<file path="config.mk">
export PLATFORM = asap7
export DESIGN_NAME = vespa_execute_mc
export DESIGN_NICKNAME = d
export VERILOG_FILES = /design/src/rtl/vespa_execute_mc.sv
export SDC_FILE = /design/constraint.sdc
export NUM_CORES = 1
export LEC_CHECK = 0
export BUFFER_PORTS_ARGS = -buffer_cell BUFx2_ASAP7_75t_R
export CAP_MARGIN = 20
export CORE_MARGIN = 3
export CORE_UTILIZATION = 43
export CORNER = WC
export DETAILED_ROUTE_END_ITERATION = 10
export RECOVER_POWER = 100
export SLEW_MARGIN = 10
export SYNTH_ARGS = -nofsm -noshare
export SYNTH_HDL_FRONTEND = slang
export SYNTH_SLANG_ARGS = --single-unit
</file>
<file path="constraint.sdc">
# times in ps, capacitances in fF
create_clock -name clk -period 3890 [get_ports clk]
set_clock_uncertainty 10 [all_clocks]
set_input_delay 583.5 -clock clk [delete_from_list [all_inputs] [get_ports clk]]
set_output_delay 583.5 -clock clk [all_outputs]
set_load 2 [all_outputs]
</file>
<file path="src/rtl/vespa_execute_mc.sv">
// VeSPA EXE stage: forwarding, branch/jump targets, single-cycle ALU, iterative shift-add multiplier.
// Define VESPA_EXE_DIV_EN to build the restoring DIV/REM divider into the same BUSY/DONE sequencer.
module vespa_execute_mc #(
   parameter int unsigned DATA_W   = 32,
   parameter int unsigned PC_SEL_W = 2,
   parameter int unsigned PC_ADD4  = 0
) (
   input  logic                clk,
   input  logic                rst_n,
   input  logic                valid,
   input  logic                flush,
   input  logic [3:0]          op,
   input  logic                update_cc,
   input  logic                op2_sel,
   input  logic [1:0]          fwd1,
   input  logic [1:0]          fwd2,
   input  logic [DATA_W-1:0]   r1,
   input  logic [DATA_W-1:0]   r2,
   input  logic [DATA_W-1:0]   alu_out_mem,
   input  logic [DATA_W-1:0]   rf_wb,
   input  logic [DATA_W-1:0]   imm22_mem,
   input  logic [DATA_W-1:0]   imm16,
   input  logic [DATA_W-1:0]   imm17,
   input  logic [DATA_W-1:0]   imm23,
   input  logic [DATA_W-1:0]   pc,
   input  logic [PC_SEL_W-1:0] pc_sel,
   input  logic                branch_bit,
   input  logic                branch_taken,
   output logic                stall,
   output logic                res_valid,
   output logic [DATA_W-1:0]   alu_out,
   output logic [DATA_W-1:0]   alu_op2,
   output logic [DATA_W-1:0]   imm_opx,
   output logic [DATA_W-1:0]   pc_jmp,
   output logic [DATA_W-1:0]   pc_branch,
   output logic [PC_SEL_W-1:0] next_pc_sel,
   output logic [3:0]          cc
);

   localparam int unsigned CntW = $clog2(DATA_W);

   typedef enum logic [1:0] {StIdle, StBusy, StDone} state_e;

   state_e            state_q;
   logic [CntW-1:0]   cnt_q;
   logic [DATA_W-1:0] acc_q;
   logic [DATA_W-1:0] lo_q;
   logic [DATA_W-1:0] opb_q;
   logic              upd_q;
   logic              hi_sel_q;
`ifdef VESPA_EXE_DIV_EN
   logic              div_q;
   logic              div_zero_q;
   logic [DATA_W:0]   div_shift;
   logic [DATA_W:0]   div_diff;
`endif

   logic [DATA_W-1:0] op1;
   logic [DATA_W-1:0] op2_fwd;
   logic [DATA_W-1:0] op2;
   logic              is_mc;
   logic              accept;
   logic [DATA_W:0]   add_sum;
   logic [DATA_W:0]   sub_sum;
   logic [DATA_W-1:0] sc_res;
   logic              sc_c;
   logic              sc_v;
   logic              sc_legal;
   logic [3:0]        sc_cc;
   logic [DATA_W:0]   mul_sum;
   logic [DATA_W-1:0] step_acc;
   logic [DATA_W-1:0] step_lo;
   logic [DATA_W-1:0] mc_res;
   logic              mc_v;
   logic [3:0]        mc_cc;

   always_comb begin
      case (fwd1)
         2'b00:   op1 = r1;
         2'b01:   op1 = alu_out_mem;
         2'b10:   op1 = rf_wb;
         default: op1 = imm22_mem;
      endcase
      case (fwd2)
         2'b00:   op2_fwd = r2;
         2'b01:   op2_fwd = alu_out_mem;
         2'b10:   op2_fwd = rf_wb;
         default: op2_fwd = imm22_mem;
      endcase
      op2 = op2_sel ? imm16 : op2_fwd;
   end

`ifdef VESPA_EXE_DIV_EN
   assign is_mc = (op[3:2] == 2'b10);
`else
   assign is_mc = (op[3:1] == 3'b100);
`endif

   // Acceptance only looks at the registered BUSY state; the accept cycle itself raises stall.
   assign accept = valid & ~flush & (state_q != StBusy);
   assign stall  = (state_q == StBusy) | (accept & is_mc);

   always_comb begin
      add_sum  = {1'b0, op1} + {1'b0, op2};
      sub_sum  = {1'b0, op1} + {1'b0, ~op2} + (DATA_W+1)'(1);
      sc_res   = '0;
      sc_c     = 1'b0;
      sc_v     = 1'b0;
      sc_legal = 1'b1;
      case (op)
         4'd0: begin
            sc_res = add_sum[DATA_W-1:0];
            sc_c   = add_sum[DATA_W];
            sc_v   = (op1[DATA_W-1] == op2[DATA_W-1]) && (add_sum[DATA_W-1] != op1[DATA_W-1]);
         end
         4'd1: begin
            sc_res = sub_sum[DATA_W-1:0];
            sc_c   = sub_sum[DATA_W];
            sc_v   = (op1[DATA_W-1] != op2[DATA_W-1]) && (sub_sum[DATA_W-1] != op1[DATA_W-1]);
         end
         4'd2:    sc_res = op1 & op2;
         4'd3:    sc_res = op1 | op2;
         4'd4:    sc_res = op1 ^ op2;
         4'd5:    sc_res = ~op1;
         4'd6:    sc_res = op2;
         default: sc_legal = 1'b0;
      endcase
      sc_cc = {sc_c, sc_res == '0, sc_res[DATA_W-1], sc_v};
   end

   // acc_q/lo_q hold {high, low} product halves, or {remainder, quotient} when dividing.
   always_comb begin
      mul_sum  = {1'b0, acc_q} + (lo_q[0] ? {1'b0, opb_q} : '0);
      step_acc = mul_sum[DATA_W:1];
      step_lo  = {mul_sum[0], lo_q[DATA_W-1:1]};
`ifdef VESPA_EXE_DIV_EN
      div_shift = {acc_q, lo_q[DATA_W-1]};
      div_diff  = div_shift - {1'b0, opb_q};
      if (div_q) begin
         step_acc = div_diff[DATA_W] ? div_shift[DATA_W-1:0] : div_diff[DATA_W-1:0];
         step_lo  = {lo_q[DATA_W-2:0], ~div_diff[DATA_W]};
      end
`endif
      mc_res = hi_sel_q ? step_acc : step_lo;
      mc_v   = ~hi_sel_q & (step_acc != '0);
`ifdef VESPA_EXE_DIV_EN
      if (div_q) mc_v = div_zero_q;
`endif
      mc_cc = {1'b0, mc_res == '0, mc_res[DATA_W-1], mc_v};
   end

   always_ff @(posedge clk or negedge rst_n) begin
      if (!rst_n) begin
         state_q     <= StIdle;
         cnt_q       <= '0;
         acc_q       <= '0;
         lo_q        <= '0;
         opb_q       <= '0;
         upd_q       <= 1'b0;
         hi_sel_q    <= 1'b0;
`ifdef VESPA_EXE_DIV_EN
         div_q       <= 1'b0;
         div_zero_q  <= 1'b0;
`endif
         res_valid   <= 1'b0;
         alu_out     <= '0;
         alu_op2     <= '0;
         imm_opx     <= '0;
         pc_jmp      <= '0;
         pc_branch   <= '0;
         next_pc_sel <= '0;
         cc          <= '0;
      end else if (flush) begin
         state_q   <= StIdle;
         res_valid <= 1'b0;
      end else if (state_q == StBusy) begin
         acc_q     <= step_acc;
         lo_q      <= step_lo;
         cnt_q     <= cnt_q - CntW'(1);
         res_valid <= 1'b0;
         if (cnt_q == '0) begin
            state_q   <= StDone;
            res_valid <= 1'b1;
            alu_out   <= mc_res;
            if (upd_q) cc <= mc_cc;
         end
      end else begin
         state_q   <= StIdle;
         res_valid <= 1'b0;
         if (accept) begin
            alu_op2     <= op2_fwd;
            imm_opx     <= op1 + imm17;
            pc_jmp      <= op1 + imm16;
            pc_branch   <= pc + imm23;
            next_pc_sel <= (branch_bit & ~branch_taken) ? PC_SEL_W'(PC_ADD4) : pc_sel;
            if (is_mc) begin
               state_q  <= StBusy;
               cnt_q    <= CntW'(DATA_W - 1);
               acc_q    <= '0;
               lo_q     <= op1;
               opb_q    <= op2;
               upd_q    <= update_cc;
               hi_sel_q <= op[0];
`ifdef VESPA_EXE_DIV_EN
               div_q      <= op[1];
               div_zero_q <= (op2 == '0);
`endif
            end else begin
               res_valid <= 1'b1;
               alu_out   <= sc_res;
               if (update_cc && sc_legal) cc <= sc_cc;
            end
         end
      end
   end

endmodule

</file>
<file path="asap7_excerpts/config.mk">
# Some lines of asap7/config.mk
# The design's config.mk overrides what is set with ?=.
export DONT_USE_CELLS          = *x1p*_ASAP7* *xp*_ASAP7*
export DONT_USE_CELLS          += SDF* ICG*
export IO_PLACER_H             ?= M4
export IO_PLACER_V             ?= M5
export MIN_ROUTING_LAYER       ?= M2
export MIN_CLK_ROUTING_LAYER   ?= M4
export MAX_ROUTING_LAYER       ?= M7
</file>
<file path="asap7_excerpts/tech.lef">
# Some lines of asap7/lef/asap7_tech_1x_201209.lef
LAYER M2
  TYPE ROUTING ;
  DIRECTION HORIZONTAL ;
  WIDTH 0.018 ;
  PITCH 0.045 0.036 ;
END M2
LAYER M3
  TYPE ROUTING ;
  DIRECTION VERTICAL ;
  PITCH 0.036 ;
  WIDTH 0.018 ;
END M3
LAYER M4
  TYPE ROUTING ;
  DIRECTION HORIZONTAL ;
  PITCH 0.048 ;
  WIDTH 0.024 ;
END M4
LAYER M5
  TYPE ROUTING ;
  DIRECTION VERTICAL ;
  PITCH 0.048 ;
  WIDTH 0.024 ;
END M5
LAYER M6
  TYPE ROUTING ;
  DIRECTION HORIZONTAL ;
  PITCH 0.064 ;
  WIDTH 0.032 ;
END M6
LAYER M7
  TYPE ROUTING ;
  DIRECTION VERTICAL ;
  PITCH 0.064 ;
  WIDTH 0.032 ;
  TYPE ROUTING ;
  DIRECTION VERTICAL ;
END M7
# Some lines of asap7/lef/asap7sc7p5t_28_R_1x_220121a.lef
SITE asap7sc7p5t
  CLASS CORE ;
  SIZE 0.054 BY 0.270 ;
END asap7sc7p5t
</file>
<file path="asap7_excerpts/setRC.tcl">
# Some lines of asap7/setRC.tcl
# Resistance in kohm and capacitance in fF, per um of wire. Final timing uses extracted values instead.
set_layer_rc -layer M2 -resistance 4.62311E-02 -capacitance 1.84542E-01
set_layer_rc -layer M3 -resistance 3.63251E-02 -capacitance 1.53955E-01
set_layer_rc -layer M4 -resistance 2.03083E-02 -capacitance 1.89434E-01
set_layer_rc -layer M5 -resistance 1.93005E-02 -capacitance 1.71593E-01
set_layer_rc -layer M6 -resistance 1.18619E-02 -capacitance 1.76146E-01
set_layer_rc -layer M7 -resistance 1.25311E-02 -capacitance 1.47030E-01
set_wire_rc -signal -resistance 3.23151E-02 -capacitance 1.73323E-01
set_wire_rc -clock -resistance 5.13971E-02 -capacitance 1.44549E-01
</file>
<file path="asap7_excerpts/cells.lib">
/* An excerpt, not the whole library; the values are those that the flow read. Cells: for some kinds
   of gate, the type with the most total area after synthesis of the first run. Some cells of the
   worst setup path after layout of the first run are included. Some of that path's arcs have their
   delay table, in full. Where several tables fit an arc's edges, the slowest sets its delay; tables
   that set no delay on this path are left out. Units and nominal conditions, the same in each file,
   are given once. Other cells, attributes and tables are omitted. */
/* asap7/lib/NLDM/asap7sc7p5t_AO_RVT_SS_nldm_211120.lib.gz */
library (asap7sc7p5t_AO_RVT_SS_nldm_211120) {
  delay_model : table_lookup;
  capacitive_load_unit (1,ff);
  leakage_power_unit : "1pW";
  time_unit : "1ps";
  voltage_unit : "1V";
  nom_temperature : 100;
  nom_voltage : 0.63;
  operating_conditions (PVT_0P63V_100C) {
    process : 1;
    temperature : 100;
    voltage : 0.63;
  }
  lu_table_template (delay_template_7x7_x1) {
    variable_1 : input_net_transition;
    variable_2 : total_output_net_capacitance;
  }
  cell (AO21x1_ASAP7_75t_R) {
    area : 0.08748;
    leakage_power () {
      value : 1595.57;
    }
    pin (Y) {
      direction : output;
      function : "(A1 * A2) + (B)";
    }
    pin (A1) {
      direction : input;
      capacitance : 0.514506;
    }
    pin (A2) {
      direction : input;
      capacitance : 0.528252;
    }
    pin (B) {
      direction : input;
      capacitance : 0.529141;
    }
  }
  cell (AO221x1_ASAP7_75t_R) {
    area : 0.1458;
    pin (Y) {
      direction : output;
      function : "(A1 * A2) + (B1 * B2) + (C)";
      timing () {
        related_pin : "B2";
        timing_sense : positive_unate;
        timing_type : combinational;
        when : "(A1 * !A2 * B1 * !C)";
        cell_rise (delay_template_7x7_x1) {
          index_1 ("5, 10, 20, 40, 80, 160, 320");
          index_2 ("0.72, 1.44, 2.88, 5.76, 11.52, 23.04, 46.08");
          values ( \
            "33.3573, 39.2413, 49.476, 68.4209, 105.415, 179.085, 326.215", \
            "34.6138, 40.4949, 50.7169, 69.6727, 106.678, 180.327, 327.459", \
            "37.059, 42.929, 53.1668, 72.1165, 109.127, 182.779, 329.936", \
            "41.9991, 47.876, 58.1136, 77.1003, 114.123, 187.791, 334.943", \
            "50.1385, 56.2035, 66.6747, 85.7703, 122.833, 196.521, 343.678", \
            "62.3537, 68.7229, 79.4538, 98.7541, 136.043, 209.84, 356.966", \
            "80.3346, 87.3562, 98.608, 118.319, 155.728, 229.954, 377.065" \
          );
        }
      }
    }
    pin (A1) {
      direction : input;
      capacitance : 0.437155;
    }
    pin (A2) {
      direction : input;
      capacitance : 0.404668;
    }
    pin (B1) {
      direction : input;
      capacitance : 0.483656;
    }
    pin (B2) {
      direction : input;
      capacitance : 0.451061;
    }
    pin (C) {
      direction : input;
      capacitance : 0.447895;
    }
  }
}
/* asap7/lib/NLDM/asap7sc7p5t_INVBUF_RVT_SS_nldm_220122.lib.gz */
library (asap7sc7p5t_INVBUF_RVT_SS_nldm_211120) {
  lu_table_template (delay_template_7x7_x1) {
    variable_1 : input_net_transition;
    variable_2 : total_output_net_capacitance;
  }
  cell (BUFx2_ASAP7_75t_R) {
    area : 0.0729;
    pin (Y) {
      direction : output;
      function : "A";
      timing () {
        related_pin : "A";
        timing_sense : positive_unate;
        timing_type : combinational;
        cell_rise (delay_template_7x7_x1) {
          index_1 ("5, 10, 20, 40, 80, 160, 320");
          index_2 ("1.44, 2.88, 5.76, 11.52, 23.04, 46.08, 92.16");
          values ( \
            "24.4071, 29.7048, 39.3654, 58.0474, 95.0163, 168.819, 316.285", \
            "26.3042, 31.6256, 41.1868, 59.9505, 96.839, 170.67, 318.201", \
            "29.897, 35.1704, 44.8399, 63.53, 100.531, 174.337, 321.807", \
            "36.702, 41.9959, 51.6744, 70.2806, 107.291, 181.112, 328.579", \
            "46.8935, 52.3365, 62.1418, 80.8792, 117.768, 191.583, 339.081", \
            "60.9308, 66.7068, 76.5867, 95.437, 132.318, 205.994, 353.48", \
            "79.8397, 86.3696, 96.8407, 115.442, 152.355, 226.391, 373.977" \
          );
        }
      }
    }
    pin (A) {
      direction : input;
      capacitance : 0.5065;
    }
  }
}
/* asap7/lib/NLDM/asap7sc7p5t_SEQ_RVT_SS_nldm_220123.lib */
library (asap7sc7p5t_SEQ_RVT_SS_nldm_220123) {
  cell (DFFASRHQNx1_ASAP7_75t_R) {
    area : 0.37908;
    leakage_power () {
      value : 4004.39;
    }
    pin (QN) {
      direction : output;
      function : "IQN";
    }
    pin (CLK) {
      direction : input;
      capacitance : 0.433982;
    }
    pin (D) {
      direction : input;
      capacitance : 0.527811;
    }
    pin (RESETN) {
      direction : input;
      capacitance : 0.704025;
    }
    pin (SETN) {
      direction : input;
      capacitance : 1.02641;
    }
    ff (IQN,IQNN) {
      clear : "!SETN";
      clocked_on : "CLK";
      next_state : "!D";
      preset : "!RESETN";
    }
  }
}
/* asap7/lib/NLDM/asap7sc7p5t_SIMPLE_RVT_SS_nldm_211120.lib.gz */
library (asap7sc7p5t_SIMPLE_RVT_SS_nldm_211120) {
  cell (NAND2x1_ASAP7_75t_R) {
    area : 0.08748;
    leakage_power () {
      value : 1019.9;
    }
    pin (Y) {
      direction : output;
      function : "(!A) + (!B)";
    }
    pin (A) {
      direction : input;
      capacitance : 0.924899;
    }
    pin (B) {
      direction : input;
      capacitance : 0.924444;
    }
  }
  cell (XNOR2x2_ASAP7_75t_R) {
    area : 0.16038;
    leakage_power () {
      value : 3279.96;
    }
    pin (Y) {
      direction : output;
      function : "(A * B) + (!A * !B)";
    }
    pin (A) {
      direction : input;
      capacitance : 0.902191;
    }
    pin (B) {
      direction : input;
      capacitance : 0.858791;
    }
  }
}
</file>
== The excerpt's cells in the synthesized netlist of the first run ==
{| class="wikitable"
|+ Cells by type
! cell !! count !! total area (um2)
|-
| DFFASRHQNx1 || 272 || 103.110
|-
| XNOR2x2 || 212 || 34.001
|-
| AO21x1 || 340 || 29.743
|-
| NAND2x1 || 307 || 26.856
|-
| BUFx2 || 227 || 16.548
|-
| AO221x1 || 49 || 7.144
|-
| types not in the excerpt (47) || 2,483 || 258.533
|-
| total || 3,890 || 475.935
|}

== Slew, load and delay along the final worst setup path of the first run ==
Extracted parasitics: loads include the wires, and delays are computed at the effective capacitance, not at the whole load.

* Kind: input port to flip-flop
* Arrival at the input port: 583.5 ps

{| class="wikitable"
|+ Arcs
! cell !! arc !! edge in and out !! input wire delay (ps) !! input transition (ps) !! output load (fF) !! arc delay (ps) !! output arrival (ps)
|-
| BUFx2 || A -> Y || rise -> rise || 0.1 || 0.4 || 32.95 || 114.0 || 697.6
|-
| BUFx2 || A -> Y || rise -> rise || 14.8 || 265.6 || 41.04 || 192.1 || 904.6
|-
| INVx1 || A -> Y || rise -> fall || 23.5 || 330.5 || 16.58 || 196.2 || 1,124.3
|-
| OAI21x1 || A2 -> Y || fall -> rise || 10.4 || 251.0 || 2.44 || 62.9 || 1,197.5
|-
| AOI221x1 || B2 -> Y || rise -> fall || 0.1 || 85.7 || 8.46 || 106.9 || 1,304.6
|-
| XNOR2x2 || B -> Y || fall -> rise || 1.4 || 198.5 || 2.27 || 76.9 || 1,382.8
|-
| AND4x1 || B -> Y || rise -> rise || 0.1 || 31.0 || 2.74 || 63.4 || 1,446.4
|-
| AND3x1 || C -> Y || rise -> rise || 0.4 || 51.6 || 0.55 || 41.6 || 1,488.4
|-
| AO221x1 || B2 -> Y || rise -> rise || 0.0 || 18.0 || 3.97 || 59.5 || 1,547.9
|-
| AO21x1 || A1 -> Y || rise -> rise || 0.8 || 67.8 || 4.19 || 60.3 || 1,609.0
|-
| AO21x1 || A1 -> Y || rise -> rise || 0.9 || 68.7 || 2.36 || 48.6 || 1,658.5
|-
| AO21x1 || A2 -> Y || rise -> rise || 0.4 || 41.7 || 2.25 || 45.7 || 1,704.7
|-
| AO32x1 || A3 -> Y || rise -> rise || 0.2 || 39.5 || 3.46 || 60.3 || 1,765.1
|-
| FAx1 || B -> CON || rise -> fall || 0.3 || 59.5 || 1.08 || 42.9 || 1,808.4
|-
| FAx1 || CON -> SN || fall -> rise || 0.0 || 50.6 || 0.76 || 30.6 || 1,839.0
|-
| INVx1 || A -> Y || rise -> fall || 0.1 || 66.0 || 0.65 || 21.3 || 1,860.4
|-
| AO222x2 || A1 -> Y || fall -> fall || 0.0 || 21.9 || 0.55 || 64.1 || 1,924.6
|-
| AO221x1 || C -> Y || fall -> fall || 0.1 || 22.7 || 1.61 || 55.1 || 1,979.8
|-
| NOR2x1 || A -> Y || fall -> rise || 0.1 || 31.7 || 0.64 || 20.1 || 2,000.0
|-
| AND4x1 || D -> Y || rise -> rise || 0.1 || 23.1 || 1.13 || 50.6 || 2,050.6
|-
| AO31x2 || A1 -> Y || rise -> rise || 0.1 || 28.7 || 0.58 || 33.3 || 2,084.0
|}

* Arrival: 2,084.1 ps
* Data required time: 3,975.1 ps
* Path slack: 1,891.0 ps

==> results of run 1 <==
==> path summary, 6_finish.rpt <==
check	end	slack (ps)	start
min	alu_out[18]$_DFFE_PN0P_	74	alu_out[18]$_DFFE_PN0P_
max in group asynchronous	lo_q[16]$_DFFE_PN0P_	2793	rst_n
min in group asynchronous	pc_jmp[26]$_DFFE_PN0P_	517	rst_n
min reg2reg	alu_out[18]$_DFFE_PN0P_	74	alu_out[18]$_DFFE_PN0P_
max	cc[2]$_DFFE_PN0P_	1891	fwd2[1]
max reg2reg	cc[2]$_DFFE_PN0P_	2602	lo_q[0]$_DFFE_PN0P_
==> state kept, by name, summed over array words and instances, names as in the netlist <==
signal and count:
pc_jmp 32, hi_sel_q 1, imm_opx 32, cc 4, cnt_q 5, alu_out 32
res_valid 1, pc_branch 32, opb_q 32, alu_op2 32, lo_q 32, state_q 2
acc_q 32, next_pc_sel 2, upd_q 1
==> cells by family after synthesis <==
kind of cell,after synthesis,share of synthesized area
flops,272,0.217
compound gates,1257,0.322
simple gates,1212,0.229
other cells,1,0.0000919
fa+ha+maj,172,0.0491
xor+xnor,295,0.0997
buf+inv,681,0.0834
==> through the flow <==
stage          instance area (um^2)  power [W]   util
2_1_floorplan                   488   0.000315      -
3_3_place_gp                    514   0.000359  0.470
3_5_place_dp                    514   0.000359  0.470
4_1_cts                         522   0.000416  0.477
5_1_grt                         522   0.000432  0.477
6_report                        522   0.000417  0.477
==> synth_stat cells (all sizes together) (33+ instances only) <==
cell       number  area, um^2
AND2          262        23.0
OA21          196        20.0
XNOR2         220        35.4
INV           414        18.2
BUF           267        21.4
NOR2          212        18.7
DFFASRHQN     272         103
AO21          340        29.7
OR2           128        11.2
AOI211         69        12.1
MAJ           161        21.1
OAI21          71        8.28
XOR2           75        12.0
AO221          49        7.14
AOI221         43        8.78
OA211         213        24.8
OR4            33        3.38
NAND2         308        27.0
AO211          41        9.56
AOI21          99        11.5
AO32           36        4.20
AND3           80        7.00
OR3           121        10.6
==> routing by layer <==
layer  vias up  routed length [um]  GRT usage
M1       14300                   -          -
M3        2964                7420      0.233
M6           0                   6          0
M7           -                   0          0
M2       22800                5720      0.268
M5           6                1160     0.0517
M4         407                2300     0.0546
==> worst max-delay path: stages <==
cell and delay (ps):
BUFx2 114, BUFx2 192, INVx1 196, OAI21x1 63, AOI221x1 107, XNOR2x2 77, AND4x1 63, AND3x1 42
AO221x1 59, AO21x1 60, AO21x1 49, AO21x1 46, AO32x1 60, FAx1 74, INVx1 21, AO222x2 64
AO221x1 55, NOR2x1 20, AND4x1 51, AO31x2 33
==> power by group through the flow <==
stage	Combinational [W]	Sequential [W]	Clock [W]
after floorplan	0.000218	0.0000971	0
after global placement	0.000255	0.000104	0
after detailed placement	0.000255	0.000104	0
after CTS	0.000256	0.000103	0.0000573
after global routing	0.000268	0.000104	0.0000596
final	0.000258	0.000103	0.0000564
==> area by class of cell <==
class                           count  area, um^2
Clock buffer                       28        7.14
Clock inverter                      7       0.831
Sequential cell                   272         103
Tie cell                          272        11.9
Inverter                          414        18.3
Tap cell                          306        8.92
Timing Repair Buffer              522        38.5
Multi-Input combinational cell   2936         333
Fill cell                        6122         572
==> flow_results.xml, run 1 <==
<?xml version="1.0" encoding="UTF-8"?>
<metrics>
  <group name="final_layout">
    <metric name="diodes" unit="">0</metric>
    <metric name="mostFrequentLayoutCell" unit="">BUFx2</metric>
    <metric name="fin_cells" unit="">4757</metric>
    <metric name="drive_gt1_frac" unit="">0.429</metric>
    <metric name="leading_cell_types_in_the_layout_fill_and_taps_excluded" unit="">BUFx2 (520), INVx1 (407), AO21x1 (340), NAND2x1 (307)</metric>
    <metric name="syn_to_final_growth" unit="%">9.64</metric>
    <metric name="nNetsFinal" unit="">4755</metric>
  </group>
  <group name="clock_network">
    <metric name="insertion_delay" unit="ps">139</metric>
    <metric name="post-cts-setup-buffers" unit="">0</metric>
    <metric name="cts_tree" unit="">done</metric>
    <metric name="cts_sinks" unit="">272</metric>
    <metric name="cts_inserted_buffers" unit="">20</metric>
    <metric name="post_cts.resized_instances" unit="">0</metric>
    <metric name="cts_htree_levels" unit="">1</metric>
    <metric name="holdBufCountCts" unit="">0</metric>
    <metric name="clk_transition_reported_paths" unit="ps">22</metric>
    <metric name="ctsLongestPathBuffers" unit="">3</metric>
    <metric name="cts_root_buffer" unit="">BUFx8</metric>
  </group>
  <group name="critical_path">
    <metric name="end_kind" unit="">register</metric>
    <metric name="r2r_cells" unit="">16</metric>
    <metric name="critPathMaxFanout" unit="">52</metric>
    <metric name="start_kind" unit="">primary input</metric>
    <metric name="category_of_the_most_critical_setup_path" unit="">in2reg</metric>
    <metric name="crit_required" unit="ps">3975</metric>
    <metric name="arrival" unit="ps">2084</metric>
  </group>
  <group name="sta">
    <metric name="period_minus_slack" unit="ps">1999</metric>
    <metric name="rsz0062_at_grt" unit="">false</metric>
    <metric name="drv_slew" unit="">594</metric>
    <metric name="worstMarginPinSlew" unit="ps">535</metric>
    <metric name="setup_tns_after_final_layout" unit="ps">0</metric>
    <metric name="crit_share_post_route" unit="">0.514</metric>
    <metric name="timing.slew.headroom" unit="">-0.672</metric>
    <metric name="final_hold_viol_count" unit="">0</metric>
    <metric name="fmax" unit="GHz">0.500</metric>
    <metric name="fin_worst_hold_slack" unit="ps">74.3</metric>
    <metric name="worst_path_setup_slack_after_routing" unit="ps">1891</metric>
    <metric name="report.final.setup_viol" unit="">0</metric>
  </group>
  <group name="power_and_ir_drop">
    <metric name="comb_power_share" unit="">0.618</metric>
    <metric name="intPower" unit="W">0.000237</metric>
    <metric name="seqPwrFrac" unit="">0.247</metric>
    <metric name="p_sw_frac" unit="">0.419</metric>
    <metric name="p_clk_frac" unit="">0.135</metric>
    <metric name="leakage" unit="nW">5090</metric>
    <metric name="power_density" unit="nW/um^2">799</metric>
    <metric name="power.switching" unit="W">0.000175</metric>
    <metric name="vdd_ir_drop_max" unit="mV">0.380</metric>
  </group>
  <group name="placed_design">
    <metric name="place.detailed.instances" unit="">4721</metric>
    <metric name="number_of_buffers_inserted_by_port_buffering" unit="">473</metric>
    <metric name="detailedPlacementHpwl" unit="mm">13.7</metric>
    <metric name="globalplace.congestion" unit="">0.649</metric>
    <metric name="pre_cts_ws" unit="ps">2026</metric>
  </group>
  <group name="detailed_routing">
    <metric name="remaining_drc_errors" unit="">0</metric>
    <metric name="wl_per_cell" unit="um">3.49</metric>
    <metric name="vias" unit="">40500</metric>
    <metric name="drt_first_iter_violations" unit="">976</metric>
    <metric name="route.detailed.vias_per_inst" unit="">8.51</metric>
    <metric name="drt_wl_total" unit="mm">16.6</metric>
    <metric name="first_pass_iters" unit="">4</metric>
    <metric name="final_antenna_net_count" unit="">0</metric>
  </group>
  <group name="outcome">
    <metric name="result_of_the_run" unit="">complete, but fails checks</metric>
    <metric name="failed_checks" unit="">slew limit</metric>
  </group>
  <group name="grt">
    <metric name="via_count_of_the_first_global_routing_pass" unit="">34400</metric>
    <metric name="grt_pass1_wl" unit="mm">23.0</metric>
    <metric name="grt_overflow" unit="">0</metric>
    <metric name="globalRouteTotalUtil" unit="">0.124</metric>
    <metric name="maximum_number_of_pins_on_one_net_before_global_route_repair" unit="">97</metric>
  </group>
  <group name="synth">
    <metric name="number_of_distinct_library_cells_after_synthesis" unit="">53</metric>
    <metric name="mappedNetlistArea" unit="um^2">476</metric>
    <metric name="gate_count_after_technology_mapping" unit="">3890</metric>
    <metric name="yosys_warnings" unit="">1</metric>
    <metric name="synth_seq_area_share" unit="">0.217</metric>
    <metric name="syn_area_per_cell" unit="um^2">0.122</metric>
    <metric name="yosys_most_used_dff" unit="">DFFASRHQNx1</metric>
    <metric name="ys_ff_latch" unit="">272</metric>
    <metric name="async_flop_share" unit="">1.00</metric>
  </group>
  <group name="floorplan">
    <metric name="rows" unit="">122</metric>
    <metric name="die_width" unit="um">39.3</metric>
    <metric name="floorplan.core_area" unit="um^2">1090</metric>
    <metric name="start_util" unit="">0.435</metric>
    <metric name="dieArea" unit="um^2">1540</metric>
    <metric name="die_y" unit="um">39.3</metric>
    <metric name="i_o_pin_cnt" unit="">474</metric>
  </group>
  <group name="min_path">
    <metric name="worst_hold_path_type" unit="">reg2reg</metric>
    <metric name="hold_path_depth" unit="">1</metric>
  </group>
  <group name="flow_run">
    <metric name="max_cap_violations" unit="">0</metric>
  </group>
</metrics>
Note: power is estimated with default switching activity, not from simulation.
==> inputs of run 2 (changes only) <==
--- a/config.mk
+++ b/config.mk
@@ -5,12 +5,14 @@
 export SDC_FILE = /design/constraint.sdc
 export NUM_CORES = 1
 export LEC_CHECK = 0
+export ABC_AREA = 1
 export BUFFER_PORTS_ARGS = -buffer_cell BUFx2_ASAP7_75t_R
 export CAP_MARGIN = 20
 export CORE_MARGIN = 3
 export CORE_UTILIZATION = 43
 export CORNER = WC
 export DETAILED_ROUTE_END_ITERATION = 10
+export PLACE_DENSITY = 0.66
 export RECOVER_POWER = 100
 export SLEW_MARGIN = 10
 export SYNTH_ARGS = -nofsm -noshare
==> constraint.sdc (replaced) <==
# times in ps, capacitances in fF
create_clock -name clk -period 1630 [get_ports clk]
set_clock_uncertainty 10 [all_clocks]
set_input_delay 244.5 -clock clk [delete_from_list [all_inputs] [get_ports clk]]
set_output_delay 244.5 -clock clk [all_outputs]
set_load 2 [all_outputs]
==> run 2 against run 1 <==
The run still ends with slew limit unresolved. Worst hold slack got worse by 1.6 ps. Critical endpoint is now alu_out[31]$_DFFE_PN0P_. Wire length increased by 0.92%. Via count decreased by 0.52%. Register-to-register slack lost 2300 ps. Highest routed layer unchanged.
==> flow_results.xml, run 2 <==
<?xml version="1.0" encoding="UTF-8"?>
<metrics>
  <group name="critical_path">
    <metric name="critPathCapture" unit="">alu_out[31]$_DFFE_PN0P_</metric>
    <metric name="end_kind" unit="">register</metric>
    <metric name="critical_path.n_buffers_inverters" unit="">3</metric>
    <metric name="worst_path_max_delay_cell" unit="">NAND2x1</metric>
    <metric name="category_of_the_most_critical_setup_path" unit="">in2reg</metric>
    <metric name="critical_path.reg2reg.startpoint" unit="">state_q[1]$_DFFE_PN0P_</metric>
    <metric name="reg2reg_to" unit="">cc[3]$_DFFE_PN0P_</metric>
    <metric name="setup.worst_path.start" unit="">fwd1[0]</metric>
    <metric name="arrival" unit="ps">1499</metric>
    <metric name="start_kind" unit="">primary input</metric>
    <metric name="r2r_slack" unit="ps">259</metric>
    <metric name="r2r_cells" unit="">13</metric>
    <metric name="crit_top_cell" unit="">NAND2x1</metric>
    <metric name="critical_path.cell_chain" unit="">BUFx2 -&gt; INVx1 -&gt; NAND2x1 -&gt; OAI22x1 -&gt; NOR2x1 -&gt; INVx1 -&gt; AOI21x1 -&gt; OAI21x1 -&gt; AOI21x1 -&gt; NAND2x1 -&gt; AOI21x1 -&gt; OAI21x1 -&gt; NAND2x1 -&gt; AO221x1 -&gt; FAx1 -&gt; OAI22x1 -&gt; AO21x1 -&gt; AOI211x1 -&gt; OAI21x1 -&gt; NAND2x1 -&gt; OA21x2 -&gt; NOR2x1 -&gt; AO21x1</metric>
    <metric name="path_depth" unit="">23</metric>
    <metric name="crit_required" unit="ps">1740</metric>
    <metric name="critPathMaxStageDelay" unit="ps">206</metric>
    <metric name="timing.critical_path.max_delay_family" unit="">compound AO/OA/AOI/OAI gates</metric>
    <metric name="critPathMaxFanout" unit="">22</metric>
  </group>
  <group name="sta">
    <metric name="timing.slew.headroom" unit="">-0.769</metric>
    <metric name="fin_worst_hold_slack" unit="ps">72.7</metric>
    <metric name="rsz0062_at_grt" unit="">false</metric>
    <metric name="setup_tns_after_final_layout" unit="ps">0</metric>
    <metric name="final_hold_viol_count" unit="">0</metric>
    <metric name="worstMarginPinSlew" unit="ps">566</metric>
    <metric name="fmax" unit="GHz">0.720</metric>
    <metric name="period_minus_slack" unit="ps">1389</metric>
    <metric name="crit_share_post_route" unit="">0.852</metric>
    <metric name="drv_slew" unit="">550</metric>
    <metric name="report.final.setup_viol" unit="">0</metric>
  </group>
  <group name="floorplan">
    <metric name="die_y" unit="um">39.0</metric>
    <metric name="dieArea" unit="um^2">1520</metric>
    <metric name="floorplan.core_area" unit="um^2">1080</metric>
    <metric name="i_o_pin_cnt" unit="">474</metric>
    <metric name="die_width" unit="um">39.0</metric>
    <metric name="start_util" unit="">0.435</metric>
    <metric name="rows" unit="">121</metric>
  </group>
  <group name="synth">
    <metric name="synth_top_area_share" unit="">0.220</metric>
    <metric name="yosys_warnings" unit="">1</metric>
    <metric name="yosys_most_used_dff" unit="">DFFASRHQNx1</metric>
    <metric name="gate_count_after_technology_mapping" unit="">4144</metric>
    <metric name="post_synth_and_or_nand_nor_area_fraction" unit="">0.266</metric>
    <metric name="mappedNetlistArea" unit="um^2">469</metric>
    <metric name="synth_compound_gate_area_share" unit="">0.335</metric>
    <metric name="ys_ff_latch" unit="">272</metric>
    <metric name="arithmetic_cell_share_of_the_synthesized_area_counting_full_adders_half_adders_and_majority_gates" unit="">0.0101</metric>
    <metric name="post_synth_main_area_contributors" unit="">DFFASRHQNx1 (22%), OAI21x1 (8.5%), NOR2x1 (8.1%)</metric>
    <metric name="dominant_combinational_cell_family_by_area_after_synthesis" unit="">compound AO/OA/AOI/OAI gates</metric>
    <metric name="async_flop_share" unit="">1.00</metric>
    <metric name="number_of_distinct_library_cells_after_synthesis" unit="">46</metric>
    <metric name="synth-xor-area-share" unit="">0.0700</metric>
    <metric name="synthTopCellsByCount" unit="">INVx1 (744), NOR2x1 (435), AO21x1 (431)</metric>
    <metric name="cell_taking_the_most_area_after_synthesis" unit="">DFFASRHQNx1</metric>
    <metric name="syn_area_per_cell" unit="um^2">0.113</metric>
    <metric name="post-synth-top-count-cell" unit="">INVx1</metric>
    <metric name="synth_seq_area_share" unit="">0.220</metric>
  </group>
  <group name="final_layout">
    <metric name="syn_to_final_growth" unit="%">11.5</metric>
    <metric name="diodes" unit="">0</metric>
    <metric name="leading_cell_types_in_the_layout_fill_and_taps_excluded" unit="">INVx1 (741), BUFx2 (502), NOR2x1 (436), AO21x1 (431), NAND2x1 (350)</metric>
    <metric name="fin_cells" unit="">5110</metric>
    <metric name="nNetsFinal" unit="">5110</metric>
    <metric name="layout.filler_cells" unit="">5999</metric>
    <metric name="drive_gt1_frac" unit="">0.254</metric>
    <metric name="mostFrequentLayoutCell" unit="">INVx1</metric>
  </group>
  <group name="clock_network">
    <metric name="post-cts-setup-buffers" unit="">0</metric>
    <metric name="ctsLongestPathBuffers" unit="">3</metric>
    <metric name="clk_transition_reported_paths" unit="ps">22</metric>
    <metric name="cts_htree_levels" unit="">1</metric>
    <metric name="cts_sinks" unit="">272</metric>
    <metric name="cts_root_buffer" unit="">BUFx8</metric>
    <metric name="cts_inserted_buffers" unit="">21</metric>
    <metric name="holdBufCountCts" unit="">0</metric>
    <metric name="cts_tree" unit="">done</metric>
    <metric name="post_cts.resized_instances" unit="">0</metric>
    <metric name="insertion_delay" unit="ps">140</metric>
  </group>
  <group name="detailed_routing">
    <metric name="drt_first_iter_violations" unit="">930</metric>
    <metric name="vias" unit="">40300</metric>
    <metric name="wl_m2" unit="mm">5.45</metric>
    <metric name="final_antenna_net_count" unit="">0</metric>
    <metric name="routed-wl-m4" unit="mm">3.11</metric>
    <metric name="route.detailed.vias_per_inst" unit="">7.88</metric>
    <metric name="wl_per_cell" unit="um">3.28</metric>
    <metric name="drt_wl_total" unit="mm">16.8</metric>
    <metric name="remaining_drc_errors" unit="">0</metric>
    <metric name="route.m3.wl" unit="mm">7.33</metric>
    <metric name="first_pass_iters" unit="">4</metric>
  </group>
  <group name="grt">
    <metric name="globalRouteTotalUtil" unit="">0.127</metric>
    <metric name="grt_pass1_wl" unit="mm">23.3</metric>
    <metric name="grt_overflow" unit="">0</metric>
    <metric name="maximum_number_of_pins_on_one_net_before_global_route_repair" unit="">69</metric>
    <metric name="via_count_of_the_first_global_routing_pass" unit="">34600</metric>
  </group>
  <group name="outcome">
    <metric name="result_of_the_run" unit="">complete, but fails checks</metric>
    <metric name="failed_checks" unit="">slew limit</metric>
  </group>
  <group name="power_and_ir_drop">
    <metric name="intPower" unit="W">0.000465</metric>
    <metric name="seqPwrFrac" unit="">0.254</metric>
    <metric name="power.switching" unit="W">0.000396</metric>
    <metric name="p_clk_frac" unit="">0.162</metric>
    <metric name="power_density" unit="nW/um^2">1650</metric>
    <metric name="comb_power_share" unit="">0.583</metric>
    <metric name="vdd_ir_drop_max" unit="mV">0.731</metric>
    <metric name="p_sw_frac" unit="">0.457</metric>
    <metric name="leakage" unit="nW">5150</metric>
  </group>
  <group name="min_path">
    <metric name="worst_hold_path_type" unit="">reg2reg</metric>
  </group>
  <group name="flow_run">
    <metric name="max_cap_violations" unit="">0</metric>
  </group>
  <group name="placed_design">
    <metric name="place.detailed.instances" unit="">5073</metric>
    <metric name="globalplace.congestion" unit="">0.690</metric>
    <metric name="number_of_buffers_inserted_by_port_buffering" unit="">473</metric>
    <metric name="detailedPlacementHpwl" unit="mm">14.2</metric>
  </group>
</metrics>
## run 2: cell families (layout without fill, tap and decap cells)
group | after synthesis | count (layout)
buffers and inverters | 918 | 1310
xor gates and xnor gates | 205 | 205
DFF | 272 | 272
and+or+nand+nor | 1309 | 1309
AOI/OAI and AO/OA | 1409 | 1409
other | 1 | 272
adders and majority gates | 30 | 30
## run 2: layout make-up
cell class | instances | area (um^2) | area share
Tie cell | 272 | 11.9 | 0.0227
Inverter | 765 | 34.0 | 0.0650
Multi-Input combinational cell | 2953 | 320 | 0.611
Clock inverter | 11 | 1.47 | 0.00281
Tap cell | 303 | 8.84 | 0.0169
Clock buffer | 26 | 7.10 | 0.0136
Timing Repair Buffer | 508 | 37.3 | 0.0712
Sequential cell | 272 | 103 | 0.197
## run 2: worst min-delay path by stage
stage | slack [ps] | start | to | depth (start not counted)
floorplan | 69 | imm_opx[0]$_DFFE_PN0P_ | imm_opx[0]$_DFFE_PN0P_ | 1
global placement | 73 | pc_branch[6]$_DFFE_PN0P_ | pc_branch[6]$_DFFE_PN0P_ | 1
detailed placement | 72 | alu_op2[30]$_DFFE_PN0P_ | alu_op2[30]$_DFFE_PN0P_ | 1
CTS | 73 | imm_opx[0]$_DFFE_PN0P_ | imm_opx[0]$_DFFE_PN0P_ | 1
global route | 75 | pc_branch[8]$_DFFE_PN0P_ | pc_branch[8]$_DFFE_PN0P_ | 1
finish | 73 | alu_out[24]$_DFFE_PN0P_ | alu_out[24]$_DFFE_PN0P_ | 1
## run 2: power groups by stage
| stage | logic [W] | clock network [W] | registers, W |
|---|---|---|---|
| after detailed placement | 0.000501 | 0 | 0.000221 |
| after global placement | 0.000499 | 0 | 0.000221 |
| final | 0.000505 | 0.000140 | 0.000220 |
| after floorplan | 0.000402 | 0 | 0.000214 |
| after CTS | 0.000502 | 0.000141 | 0.000219 |
| after global routing | 0.000527 | 0.000147 | 0.000222 |
## run 2: layer usage
layer | track usage | vias to the layer above | part of all wire
M3 | 0.237 | 3481 | 0.44
M2 | 0.273 | 21900 | 0.33
M5 | 0.0380 | 11 | 0.052
M1 | - | 14500 | -
M6 | 0 | 0 | 0.00048
M4 | 0.0774 | 432 | 0.19
M7 | 0 | - | 0
## run 2: through the flow
step                      instance area [um^2]  power (W)  setup slack (ps)   util
after floorplan                            481   0.000616               526      -
after global routing                       523   0.000896               214  0.485
after CTS                                  524   0.000863               368  0.486
final                                      523   0.000866               241  0.485
after detailed placement                   515   0.000722               229  0.478
after global placement                     515   0.000720               239  0.478
